File: src/rtl/gpp_run_monitor.sv
// gpp_run_monitor: run controller and observer for the GPP core.
// Sequences the GPP reset, counts RUN cycles and instruction fetches, and
// reports Done or timeout. It only observes the GPP / I-Cache bus.
// Optional feature macro: GPP_MON_TRACE_EN adds a circular trace of recent
// fetches (Addr plus the Data returned one cycle later). Without the macro
// there is no trace storage and the trace outputs read as zero.
module gpp_run_monitor #(
    parameter int ADDR_W      = 4,
    parameter int DATA_W      = 32,
    parameter int CNT_W       = 16,
    parameter int TIMEOUT     = 1000,
    parameter int TRACE_DEPTH = 8
) (
    input  logic                           i_clk,
    input  logic                           i_rst_n,
    input  logic                           i_start,
    input  logic                           i_abort,
    input  logic [ADDR_W-1:0]              i_addr,
    input  logic [DATA_W-1:0]              i_data,
    input  logic                           i_rw,
    input  logic                           i_en,
    input  logic                           i_done,
    output logic                           o_gpp_rst,
    output logic                           o_running,
    output logic                           o_finished,
    output logic                           o_timed_out,
    output logic [CNT_W-1:0]               o_cycle_count,
    output logic [CNT_W-1:0]               o_fetch_count,
    input  logic [$clog2(TRACE_DEPTH)-1:0] i_trace_rd_idx,
    output logic [ADDR_W-1:0]              o_trace_addr,
    output logic [DATA_W-1:0]              o_trace_data,
    output logic [$clog2(TRACE_DEPTH):0]   o_trace_level
);

    localparam int IDX_W = $clog2(TRACE_DEPTH);
    localparam int LVL_W = IDX_W + 1;
    localparam logic [CNT_W-1:0] CNT_MAX = '1;
    localparam logic [CNT_W-1:0] TO_LAST = CNT_W'(TIMEOUT - 1);

    typedef enum logic [2:0] {
        ST_IDLE,
        ST_RESET,
        ST_RUN,
        ST_DONE,
        ST_TIMEOUT
    } state_t;

    state_t           r_state;
    state_t           w_state_nxt;
    logic             w_clear;
    logic             w_in_run;
    logic             w_fetch;
    logic [CNT_W-1:0] r_cycle;
    logic [CNT_W-1:0] r_fetch;
    logic             r_gpp_rst;
    logic             r_running;
    logic             r_finished;
    logic             r_timed_out;

    // Next-state logic; Abort overrides every other transition.
    always_comb begin
        w_state_nxt = r_state;
        case (r_state)
            ST_IDLE:    if (i_start) w_state_nxt = ST_RESET;
            ST_RESET:   w_state_nxt = ST_RUN;
            ST_RUN: begin
                if (i_done)
                    w_state_nxt = ST_DONE;
                else if (r_cycle == TO_LAST)
                    w_state_nxt = ST_TIMEOUT;
            end
            ST_DONE:    if (i_start) w_state_nxt = ST_RESET;
            ST_TIMEOUT: if (i_start) w_state_nxt = ST_RESET;
            default:    w_state_nxt = ST_IDLE;
        endcase
        if (i_abort)
            w_state_nxt = ST_IDLE;
    end

    assign w_clear  = (w_state_nxt == ST_RESET);
    assign w_in_run = (r_state == ST_RUN);
    assign w_fetch  = w_in_run && i_en && !i_rw;

    // State register.
    always_ff @(posedge i_clk or negedge i_rst_n) begin
        if (!i_rst_n)
            r_state <= ST_IDLE;
        else
            r_state <= w_state_nxt;
    end

    // Status flags registered from the next state so they track the FSM exactly.
    always_ff @(posedge i_clk or negedge i_rst_n) begin
        if (!i_rst_n) begin
            r_gpp_rst   <= 1'b1;
            r_running   <= 1'b0;
            r_finished  <= 1'b0;
            r_timed_out <= 1'b0;
        end else begin
            r_gpp_rst   <= (w_state_nxt == ST_IDLE) || (w_state_nxt == ST_RESET);
            r_running   <= (w_state_nxt == ST_RUN);
            r_finished  <= (w_state_nxt == ST_DONE);
            r_timed_out <= (w_state_nxt == ST_TIMEOUT);
        end
    end

    // Saturating cycle/fetch counters: cleared on entry to RESET, live only in RUN.
    always_ff @(posedge i_clk or negedge i_rst_n) begin
        if (!i_rst_n) begin
            r_cycle <= '0;
            r_fetch <= '0;
        end else if (w_clear) begin
            r_cycle <= '0;
            r_fetch <= '0;
        end else if (w_in_run) begin
            if (r_cycle != CNT_MAX)
                r_cycle <= r_cycle + 1'b1;
            if (w_fetch && (r_fetch != CNT_MAX))
                r_fetch <= r_fetch + 1'b1;
        end
    end

    assign o_gpp_rst     = r_gpp_rst;
    assign o_running     = r_running;
    assign o_finished    = r_finished;
    assign o_timed_out   = r_timed_out;
    assign o_cycle_count = r_cycle;
    assign o_fetch_count = r_fetch;

`ifdef GPP_MON_TRACE_EN
    logic [ADDR_W-1:0] r_tr_addr [TRACE_DEPTH];
    logic [DATA_W-1:0] r_tr_data [TRACE_DEPTH];
    logic [IDX_W-1:0]  r_wr_ptr;
    logic [LVL_W-1:0]  r_level;
    logic              r_pend;
    logic [ADDR_W-1:0] r_pend_addr;
    logic              w_commit;
    logic [IDX_W-1:0]  w_base;
    logic [IDX_W-1:0]  w_rd_phys;
    logic              w_rd_valid;

    // A fetch's address is held one cycle until the I-Cache data arrives.
    // A commit landing on the RESET-entry edge is dropped: the trace restarts empty.
    assign w_commit = r_pend && !w_clear;

    // Trace bookkeeping: pending fetch, write pointer, saturating fill level.
    always_ff @(posedge i_clk or negedge i_rst_n) begin
        if (!i_rst_n) begin
            r_pend      <= 1'b0;
            r_pend_addr <= '0;
            r_wr_ptr    <= '0;
            r_level     <= '0;
        end else if (w_clear) begin
            r_pend   <= 1'b0;
            r_wr_ptr <= '0;
            r_level  <= '0;
        end else begin
            r_pend <= w_fetch;
            if (w_fetch)
                r_pend_addr <= i_addr;
            if (r_pend) begin
                r_wr_ptr <= r_wr_ptr + 1'b1;
                if (r_level != LVL_W'(TRACE_DEPTH))
                    r_level <= r_level + 1'b1;
            end
        end
    end

    // Entry storage; contents beyond the fill level are never exposed, so no reset.
    always_ff @(posedge i_clk) begin
        if (w_commit) begin
            r_tr_addr[r_wr_ptr] <= r_pend_addr;
            r_tr_data[r_wr_ptr] <= i_data;
        end
    end

    // Oldest entry sits 'level' slots behind the write pointer (wraps when full).
    assign w_base     = r_wr_ptr - r_level[IDX_W-1:0];
    assign w_rd_phys  = w_base + i_trace_rd_idx;
    assign w_rd_valid = ({1'b0, i_trace_rd_idx} < r_level);

    assign o_trace_addr  = w_rd_valid ? r_tr_addr[w_rd_phys] : '0;
    assign o_trace_data  = w_rd_valid ? r_tr_data[w_rd_phys] : '0;
    assign o_trace_level = r_level;
`else
    logic w_unused_trace;
    assign w_unused_trace = ^{i_trace_rd_idx, i_addr, i_data};

    assign o_trace_addr  = '0;
    assign o_trace_data  = '0;
    assign o_trace_level = '0;
`endif

endmodule
File: config.mk
export PLATFORM = asap7
export DESIGN_NAME = gpp_run_monitor
export DESIGN_NICKNAME = d
export VERILOG_FILES = /design/src/rtl/gpp_run_monitor.sv
export SDC_FILE = /design/constraint.sdc
export NUM_CORES = 1
export LEC_CHECK = 0
export BUFFER_PORTS_ARGS = -buffer_cell BUFx2_ASAP7_75t_R
export CAP_MARGIN = 20
export CORE_UTILIZATION = 49
export CORNER = TC
export CTS_CLUSTER_DIAMETER = 20
export DETAILED_ROUTE_END_ITERATION = 10
export PLACE_DENSITY = 0.82
export SYNTH_ARGS = -nofsm -noshare
export SYNTH_HDL_FRONTEND = slang
export SYNTH_SLANG_ARGS = --single-unit
export TNS_END_PERCENT = 50
File: constraint.sdc
# times in ps, capacitances in fF
create_clock -name i_clk -period 370 [get_ports i_clk]
set_input_delay 0 -clock i_clk [delete_from_list [all_inputs] [get_ports i_clk]]
set_output_delay 0 -clock i_clk [all_outputs]
set_load 2 [all_outputs]
Yosys cells after proc, flatten, opt, wreduce, memory -nomap -nowiden
Cells that the tools add are included.
{ "word_totals": {"regBits": 39, "inputBits": 46, "output_inout_bits": 76, "word_cells": 44} }
{ "classes": {"add_sub_neg": 2, "n_eq_ne": 11, "muxes": 11, "reduce_logical": 13} }
{ "op_table": {"columns": ["op", "count"], "rows": [
  ["$mux 16", 6],
  ["$add 16x1->16 const B", 2],
  ["$ne 16x16->1 const B", 2],
  ["$eq 16x10->1 const B", 1],
  ["$eq 3x2->1 const B", 4],
  ["$mux 3", 4],
  ["$pmux 3 s3", 1],
  ["$eq 3x1->1 const B", 2],
  ["$eq 3x3->1 const B", 2],
  ["$logic_not 3->1", 2],
  ["$reduce_bool 2->1", 3],
  ["$reduce_and 2->1", 2],
  ["$logic_and 1x1->1", 3],
  ["$reduce_or 3->1", 1],
  ["$logic_not 1->1", 1],
  ["$logic_or 1x1->1", 1]
]} }

Depth between registers and ports, before layout
Gate-level depths: netlist (run 1).
{ "depth": {"ltp_word": 8, "depth_mapped": 8, "mapped_depth_nobuf": 5} }

Least setup slack after synthesis (run 1)
OpenSTA, ideal clock, no wires.
{ "synth_timing": {"path_kind": "register -> register", "from": "register r_cycle[1] (netlist: o_cycle_count[1])", "to": "register r_cycle[2] (netlist: o_cycle_count[2])", "t_arrival_ps": 296.6, "required_ps": 351.0, "path_slack_ps": 54.5, "path_stages_with_launch": 8, "period_less_slack_ps": 315.5, "cell_sequence": "DFFASRHQNx1 -> OR5x1 -> BUFx3 -> OR4x1 -> OA21x2 -> BUFx4f -> NOR2x1 -> AO211x2"} }
{ "synth_between": {"elab_chain_len": 8} }
{ "synth_lines": {"columns": ["item", "line", "source"], "rows": [
  ["start: declaration", "53", "logic [CNT_W-1:0] r_cycle;"],
  ["start signal: assignment", "117", "r_cycle <= r_cycle + 1'b1;"],
  ["$eq 16x10->1", "69", "else if (r_cycle == TO_LAST)"],
  ["$mux 3", "69", null],
  ["$mux 3", "67", "if (i_done)"],
  ["$pmux 3 s3", "63", "case (r_state)"],
  ["$mux 3", "76", "if (i_abort)"],
  ["$eq 3x1->1", "80", "assign w_clear = (w_state_nxt == ST_RESET);"],
  ["$reduce_bool 2->1 (no line)", null, null],
  ["$reduce_and 2->1 (no line)", null, null]
]} }
Parallel ways exist; a longest one is shown, timed or not. The select of a mux whose other input is x is not followed.
A chain may end at the register's enable or synchronous reset.

Worst setup path in the final report (run 1)
{ "layout_timing": {"from": "register r_cycle[0] (netlist: o_cycle_count[0])", "to": "register r_cycle[2] (netlist: o_cycle_count[2])"} }
Same word-level chain as after synthesis.

==> metrics.txt, run 1 <==
CTS tree=built; Yosys warning total=1; DR WL M4=approximately 80 um; Final HPWL DP=approximately 500 um; CP Capture Type=flop; flops & latches, synth=38; Die ar.=between 100 and 150 um^2; Post-Syn Instances=roughly 280; Port Buffers=42; chip height=10.6 um; Worst-Skew Late Latency=between 50 and 60 ps; DR DRC count=0; slowest cell on the critical path=DFFASRHQNx1; CP Cell Sequence=OR5x1 -> OR4x1 -> OA21x2 -> OA211x2 -> AO211x2; Largest stage delay, worst path=88 ps; area grow syn2layout=17.1%; clk buf depth=2; post-layout util=59.1%; final setup TNS=0 ps; worst slew pin tran=between 150 and 200 ps; crit path DAT=~400 ps; Initial Util=between 50 and 60%; largest net degree at the start of global routing=38; io pins=between 100 and 150; total gr overflow=0; CTS Sinks=38; part of the cycle the worst path needs=93.8%; Routed Antenna Nets=0; H-tree depth=2; Placeable Area=71.4 um^2; Slew Viols, Final=0; WL final=653 um; Inserted Diodes=0; Setup Skew=around 5.7 ps; TritonRoute pass-1 iters=4; CP Launch Type=flop; routed length on M2=~220 um; hold path cells=5; status=finished, final reports clean; clk slew on worst S/H paths=~40 ps; Mapped Area=36.1 um^2; Via Count=2602; worst-path fanout max=23; M3 routed WL=between 300 and 400 um; Req. time, crit path=roughly 430 ps; num rows=31; drt via density=5.94; Distinct cells, synth=34; share of cells above drive strength 1=29.0%; post-synthesis sequential area ratio=between 30% and 40%; PwrDens=between 5000 and 6000 nW/um^2; RSZ-0062 raised after global routing=no; Peak VDD IR=between 1.5 and 2 mV; fin nets=421; final setup vio count=0; Total GRT Usage=under 10%; kind of critical path=flop to flop; type of the most critical hold path=primary input to flop; wire length per cell=around 1.5 um; Die Wd=about 11 um; Pleak=just over 30 nW; worst reg2reg path depth=5; global-route wire length before repair=around 1000 um; CTS Buf Count=5; Post-CTS Resized=0; Mean Syn Cell Area=about 0.13 um^2; GPL Wtd Cong=approximately 0.52; Root Buffer=BUFx2; number of global-route vias before repair=between 2000 and 3000; max_slew headroom=49.4%; Initial DRC Count=roughly 110; commonest register cell after synthesis=DFFASRHQNx1; min Tclk post-route=approximately 350 ps; fraction of registers with async set/reset=100%; maxcap violations=0; fmax=2880 MHz; Hold Fails Final Rpt=0
==> layer usage <==
layer  GRT usage [%]  part of all wire (%)
M4              3.58                    12
M7                 0                     0
M2              14.2                    34
M3              13.8                    48
M6                 0                     0
M5              2.89                   5.8
==> cell usage after synthesis (all sizes together), types with 2 or more instances <==
library cell | number | area [um^2]
AND4 | 2 | 0.204
AOI211 | 2 | 0.350
OR5 | 7 | 0.816
OAI21 | 6 | 0.700
OR4 | 9 | 0.919
AOI21 | 3 | 0.350
DFFASRHQN | 38 | 14.4
OR3 | 14 | 1.22
AND3 | 20 | 1.75
AO211 | 3 | 0.700
OR2 | 3 | 0.262
NOR2 | 20 | 1.75
OA211 | 6 | 0.700
OA21 | 9 | 0.919
AND2 | 11 | 0.962
XNOR2 | 7 | 1.12
AO21 | 13 | 1.18
BUF | 49 | 3.78
INV | 45 | 1.97
NAND2 | 7 | 0.612
==> layout by cell type, fill, tap and decap left out, types with 2 or more instances in the layout <==
master | synthesis | layout
TIELOx1 | 1 | 40
NOR2x1 | 20 | 20
AOI211x1 | 2 | 2
OR3x1 | 14 | 14
TIEHIx1 | 1 | 38
BUFx3 | 1 | 3
OA211x2 | 6 | 6
OR2x2 | 3 | 3
AND3x1 | 20 | 20
AND4x1 | 2 | 2
OR5x1 | 7 | 7
XNOR2x2 | 7 | 7
OR4x1 | 9 | 9
DFFASRHQNx1 | 38 | 38
NAND2x1 | 7 | 7
BUFx2 | 45 | 59
AO21x2 | 3 | 3
OA21x2 | 9 | 9
AO211x2 | 3 | 3
OAI21x1 | 6 | 6
INVx1 | 45 | 45
AOI21x1 | 3 | 3
INVx4 | 0 | 2
AND2x2 | 11 | 11
AO21x1 | 10 | 10
==> where the power goes <==
part           total, mW  internal (mW)  switching (mW)
logic             0.0881         0.0361          0.0520
clock network     0.0617         0.0176          0.0441
registers          0.103         0.0895          0.0138
==> stage by stage <==
| stage | hold WS [ps] | setup WS, ps | std cells | cell area (um^2) | total power, mW |
|---|---|---|---|---|---|
| finish | 3.00 | 23.0 | 438 | 42.2 | 0.253 |
| detailed placement | 22.8 | 26.0 | 418 | 40.8 | 0.192 |
| floorplan | -26.7 | 54.5 | 360 | 39.4 | 0.185 |
| global route | 3.78 | 14.6 | 438 | 42.2 | 0.264 |
| CTS | 1.48 | 26.0 | 438 | 42.2 | 0.254 |
| global placement | 22.7 | 28.0 | 418 | 40.8 | 0.191 |
==> path summary, 6_finish.rpt <==
kind | from | to | slack (ps)
max in group asynchronous | i_rst_n | o_cycle_count[9] | 282
min reg2reg | o_fetch_count[15] | o_fetch_count[15] | 69
min | i_start | r_state[2] | 3
max reg2reg | o_cycle_count[0] | o_cycle_count[2] | 23
max | o_cycle_count[0] | o_cycle_count[2] | 23
min in group asynchronous | i_rst_n | o_gpp_rst | 6
==> kinds of logic (layout without fill, tap and decap cells) <==
family,after synthesis,after routing,share of synthesized area (%)
other,2,78,0.243
DFF,38,38,39.9
AOI/OAI and AO/OA,47,47,16.0
and+or+nand+nor,96,96,24.8
xor gates and xnor gates,7,7,3.11
buffers and inverters,94,110,15.9
==> area by class of cell <==
class / instances / area (um^2)
timing repair buffer: 57 / 4.20
multi-input combinational: 150 / 15.8
clock buffer: 5 / 0.365
inverter: 45 / 1.97
tap: 62 / 1.81
sequential: 38 / 14.4
tie: 78 / 3.41
fill: 427 / 29.2
clock inverter: 3 / 0.248
==> sequential cells by signal (all words and copies together) (netlist names) <==
signal,cells
o_fetch_count,16
o_gpp_rst,1
r_state,3
o_running,1
o_finished,1
o_cycle_count,16
==> critical path: cells and delay by family (launching register included) <==
| family | cells | cell delay [ps] |
|---|---|---|
| and+or+nand+nor | 2 | 107 |
| AOI/OAI and AO/OA | 3 | 149 |
| DFF | 1 | 88 |
==> what timing repair did <==
item	CTS	global route
hold endpoints to repair	45	0
setup buffers	0	0
hold buffers	12	0
No activity file was read; power rests on OpenSTA's default activity.
==> run 2, diff against run 1 <==
Settings changed: CORE_ASPECT_RATIO set to 0.7, SKIP_LAST_GASP set to 1.
==> metrics.txt, run 2 (synthesis results as in run 1) <==
Root Buffer=BUFx2; H-tree depth=2 (unchanged); fin nets=424 (+0.71%); register area=14.4 um^2 (unchanged); PwrDens=6360 nW/um^2 (+6.1%); chip height=9.18 um (-13%); drt via density=6.29 (+5.9%); share of cells above drive strength 1=29.4% (+0.38 points); Total GRT Usage=7.38% (+0.33 points); worst slew pin tran=160 ps (-1.78 ps); Routed Antenna Nets=0 (unchanged); Inserted Diodes=0 (unchanged); most common cell after layout, fill and taps aside=BUFx2; maxcap violations=0 (unchanged); clk buf depth=2 (unchanged); CTS tree=built; Crit path max-delay family=simple AND/OR/NAND/NOR gates; crit path DAT=378 ps (-25 ps); post-route cell area=42.5 um^2 (+0.62%); Via Count=2706 (+4.0%); M3 routed WL=329 um (+5.1%); worst-path fanout max=15 (-35%); number of fill cells=393 (-8.0%); CP Capture Type=flop; DR DRC count=0 (unchanged); Setup Skew=5.43 ps (-0.292 ps); fmax=2910 MHz (+1.1%); area of the multi-input gates=15.8 um^2 (unchanged); slowest cell on the critical path=DFFASRHQNx1; total gr overflow=0 (unchanged); Initial Util=50.3% (-0.16 points); final setup TNS=0 ps (unchanged); max_slew headroom=50.0% (+0.56 points); TritonRoute pass-1 iters=3 (-1); Placed Instance Area=40.9 um^2 (+0.43%); DR WL M4=80 um (+1.3%); CTS Buf Count=5 (unchanged); Largest stage delay, worst path=88 ps (about the same); Req. time, crit path=405 ps (-22 ps); number of global-route vias before repair=2503 (-0.75%); Initial DRC Count=64 (-42%); part of the cycle the worst path needs=92.8% (-1.0 points); Port Buffers=42 (unchanged); area grow syn2layout=17.8%; final setup vio count=0 (unchanged); most frequent cells in the layout=BUFx2 (58), INVx1 (45), TIELOx1 (40), DFFASRHQNx1 (38), TIEHIx1 (38); CTS Sinks=38 (unchanged); Critical Path Source=o_cycle_count[0]; wire length per cell=1.60 um (+7.5%); RSZ-0062 raised after global routing=no; CP Launch Type=flop; Placed Cells=412 (-1.4%); clk slew on worst S/H paths=35 ps (-4 ps); Pleak=31.8 nW (+4.2%); Slew Viols, Final=0 (unchanged); num rows=26 (-16%); flop2flop setup slack=27 ps (+4 ps); status=finished, final reports clean; Peak VDD IR=2.96 mV (+54%); largest net degree at the start of global routing=38 (unchanged); CP bufs+invs=1 (+1); routed length on M2=249 um (+13%); min Tclk post-route=343 ps (-3.71 ps); type of the most critical hold path=primary input to flop; CP Cell Sequence=OR5x1 -> OR4x1 -> OA21x2 -> BUFx3 -> NOR2x1 -> AO221x1; worst hold start=i_done; io pins=122 (unchanged); Hold Fails Final Rpt=0 (unchanged); Worst-Skew Late Latency=53 ps (-2 ps); GPL Wtd Cong=0.564 (+8.8%); Reg-to-Reg Start=o_cycle_count[0]; kind of critical path=flop to flop; Final HPWL DP=531 um (+5.8%); Placeable Area=71.6 um^2 (+0.33%); global-route wire length before repair=1100 um (+6.1%); Post-Layout Cell Count=430 (-1.8%); WL final=689 um (+5.5%); Die Wd=12.3 um (+16%); Die ar.=112 um^2 (+0.49%)
-- run 2: cell types whose count changed in the layout (fill, tap and decap cells not counted), sizes merged --
| cell | before | now |
|---|---|---|
| BUF | 62 | 67 |
| INV | 48 | 45 |
-- run 2: power by group --
group	leakage [nW]	total (mW)	internal [mW]	switching, mW
clock network	0.955	0.0750	0.0364	0.0386
logic	25.3	0.0915	0.0383	0.0532
registers	5.52	0.104	0.0897	0.0141
-- run 2: worst register-to-register path, delay by kind of cell (launching register included) --
family                 cells  stage delay (ps)
AOI/OAI and AO/OA          2               71
buffers and inverters      1               39
DFF                        1               88
and+or+nand+nor            3              128
-- run 2: repair_timing --
item,in CTS,in global routing
resized for setup,0,0
setup buffers,0,0
endpoints found under the hold margin,44,0
hold buffers,11,0
-- run 2: area by class of cell --
type / count / share of cell area [%]
sequential: 38 / 33.9
timing repair buffer: 60 / 10.8
multi-input combinational: 150 / 37.3
clock buffer: 7 / 1.82
tie: 78 / 8.03
tap: 52 / 3.57
inverter: 45 / 4.63
-- run 2: metrics by stage --
stage | util [%] | setup WS, ps | hold WS (ps) | power (mW)
after CTS | 59.3 | 29.8 | 8.23 | 0.271
final | 59.3 | 26.7 | 9.19 | 0.270
after detailed placement | 57.1 | 34.6 | 25.2 | 0.195
after global placement | 57.1 | 38.3 | 22.6 | 0.194
after floorplan | - | 54.5 | -26.7 | 0.185
after global routing | 59.3 | 18.2 | 10.2 | 0.279
-- run 2: path summary, 6_finish.rpt --
path                                endpoint  depth (start not counted)
max                         o_cycle_count[6]                          6
max in group asynchronous   o_cycle_count[3]                          6
min in group asynchronous          o_gpp_rst                          6
min reg2reg                o_fetch_count[15]                          1
max reg2reg                 o_cycle_count[6]                          6
min                        o_fetch_count[15]                          5
-- run 2: layer usage --
layer,up-vias,share of wire (%),track usage (%)
M1,1011,-,-
M7,-,0,0
M4,58,12,3.15
M3,192,48,14.4
M6,0,0,0
M5,0,4.4,2.10
M2,1445,36,16.3
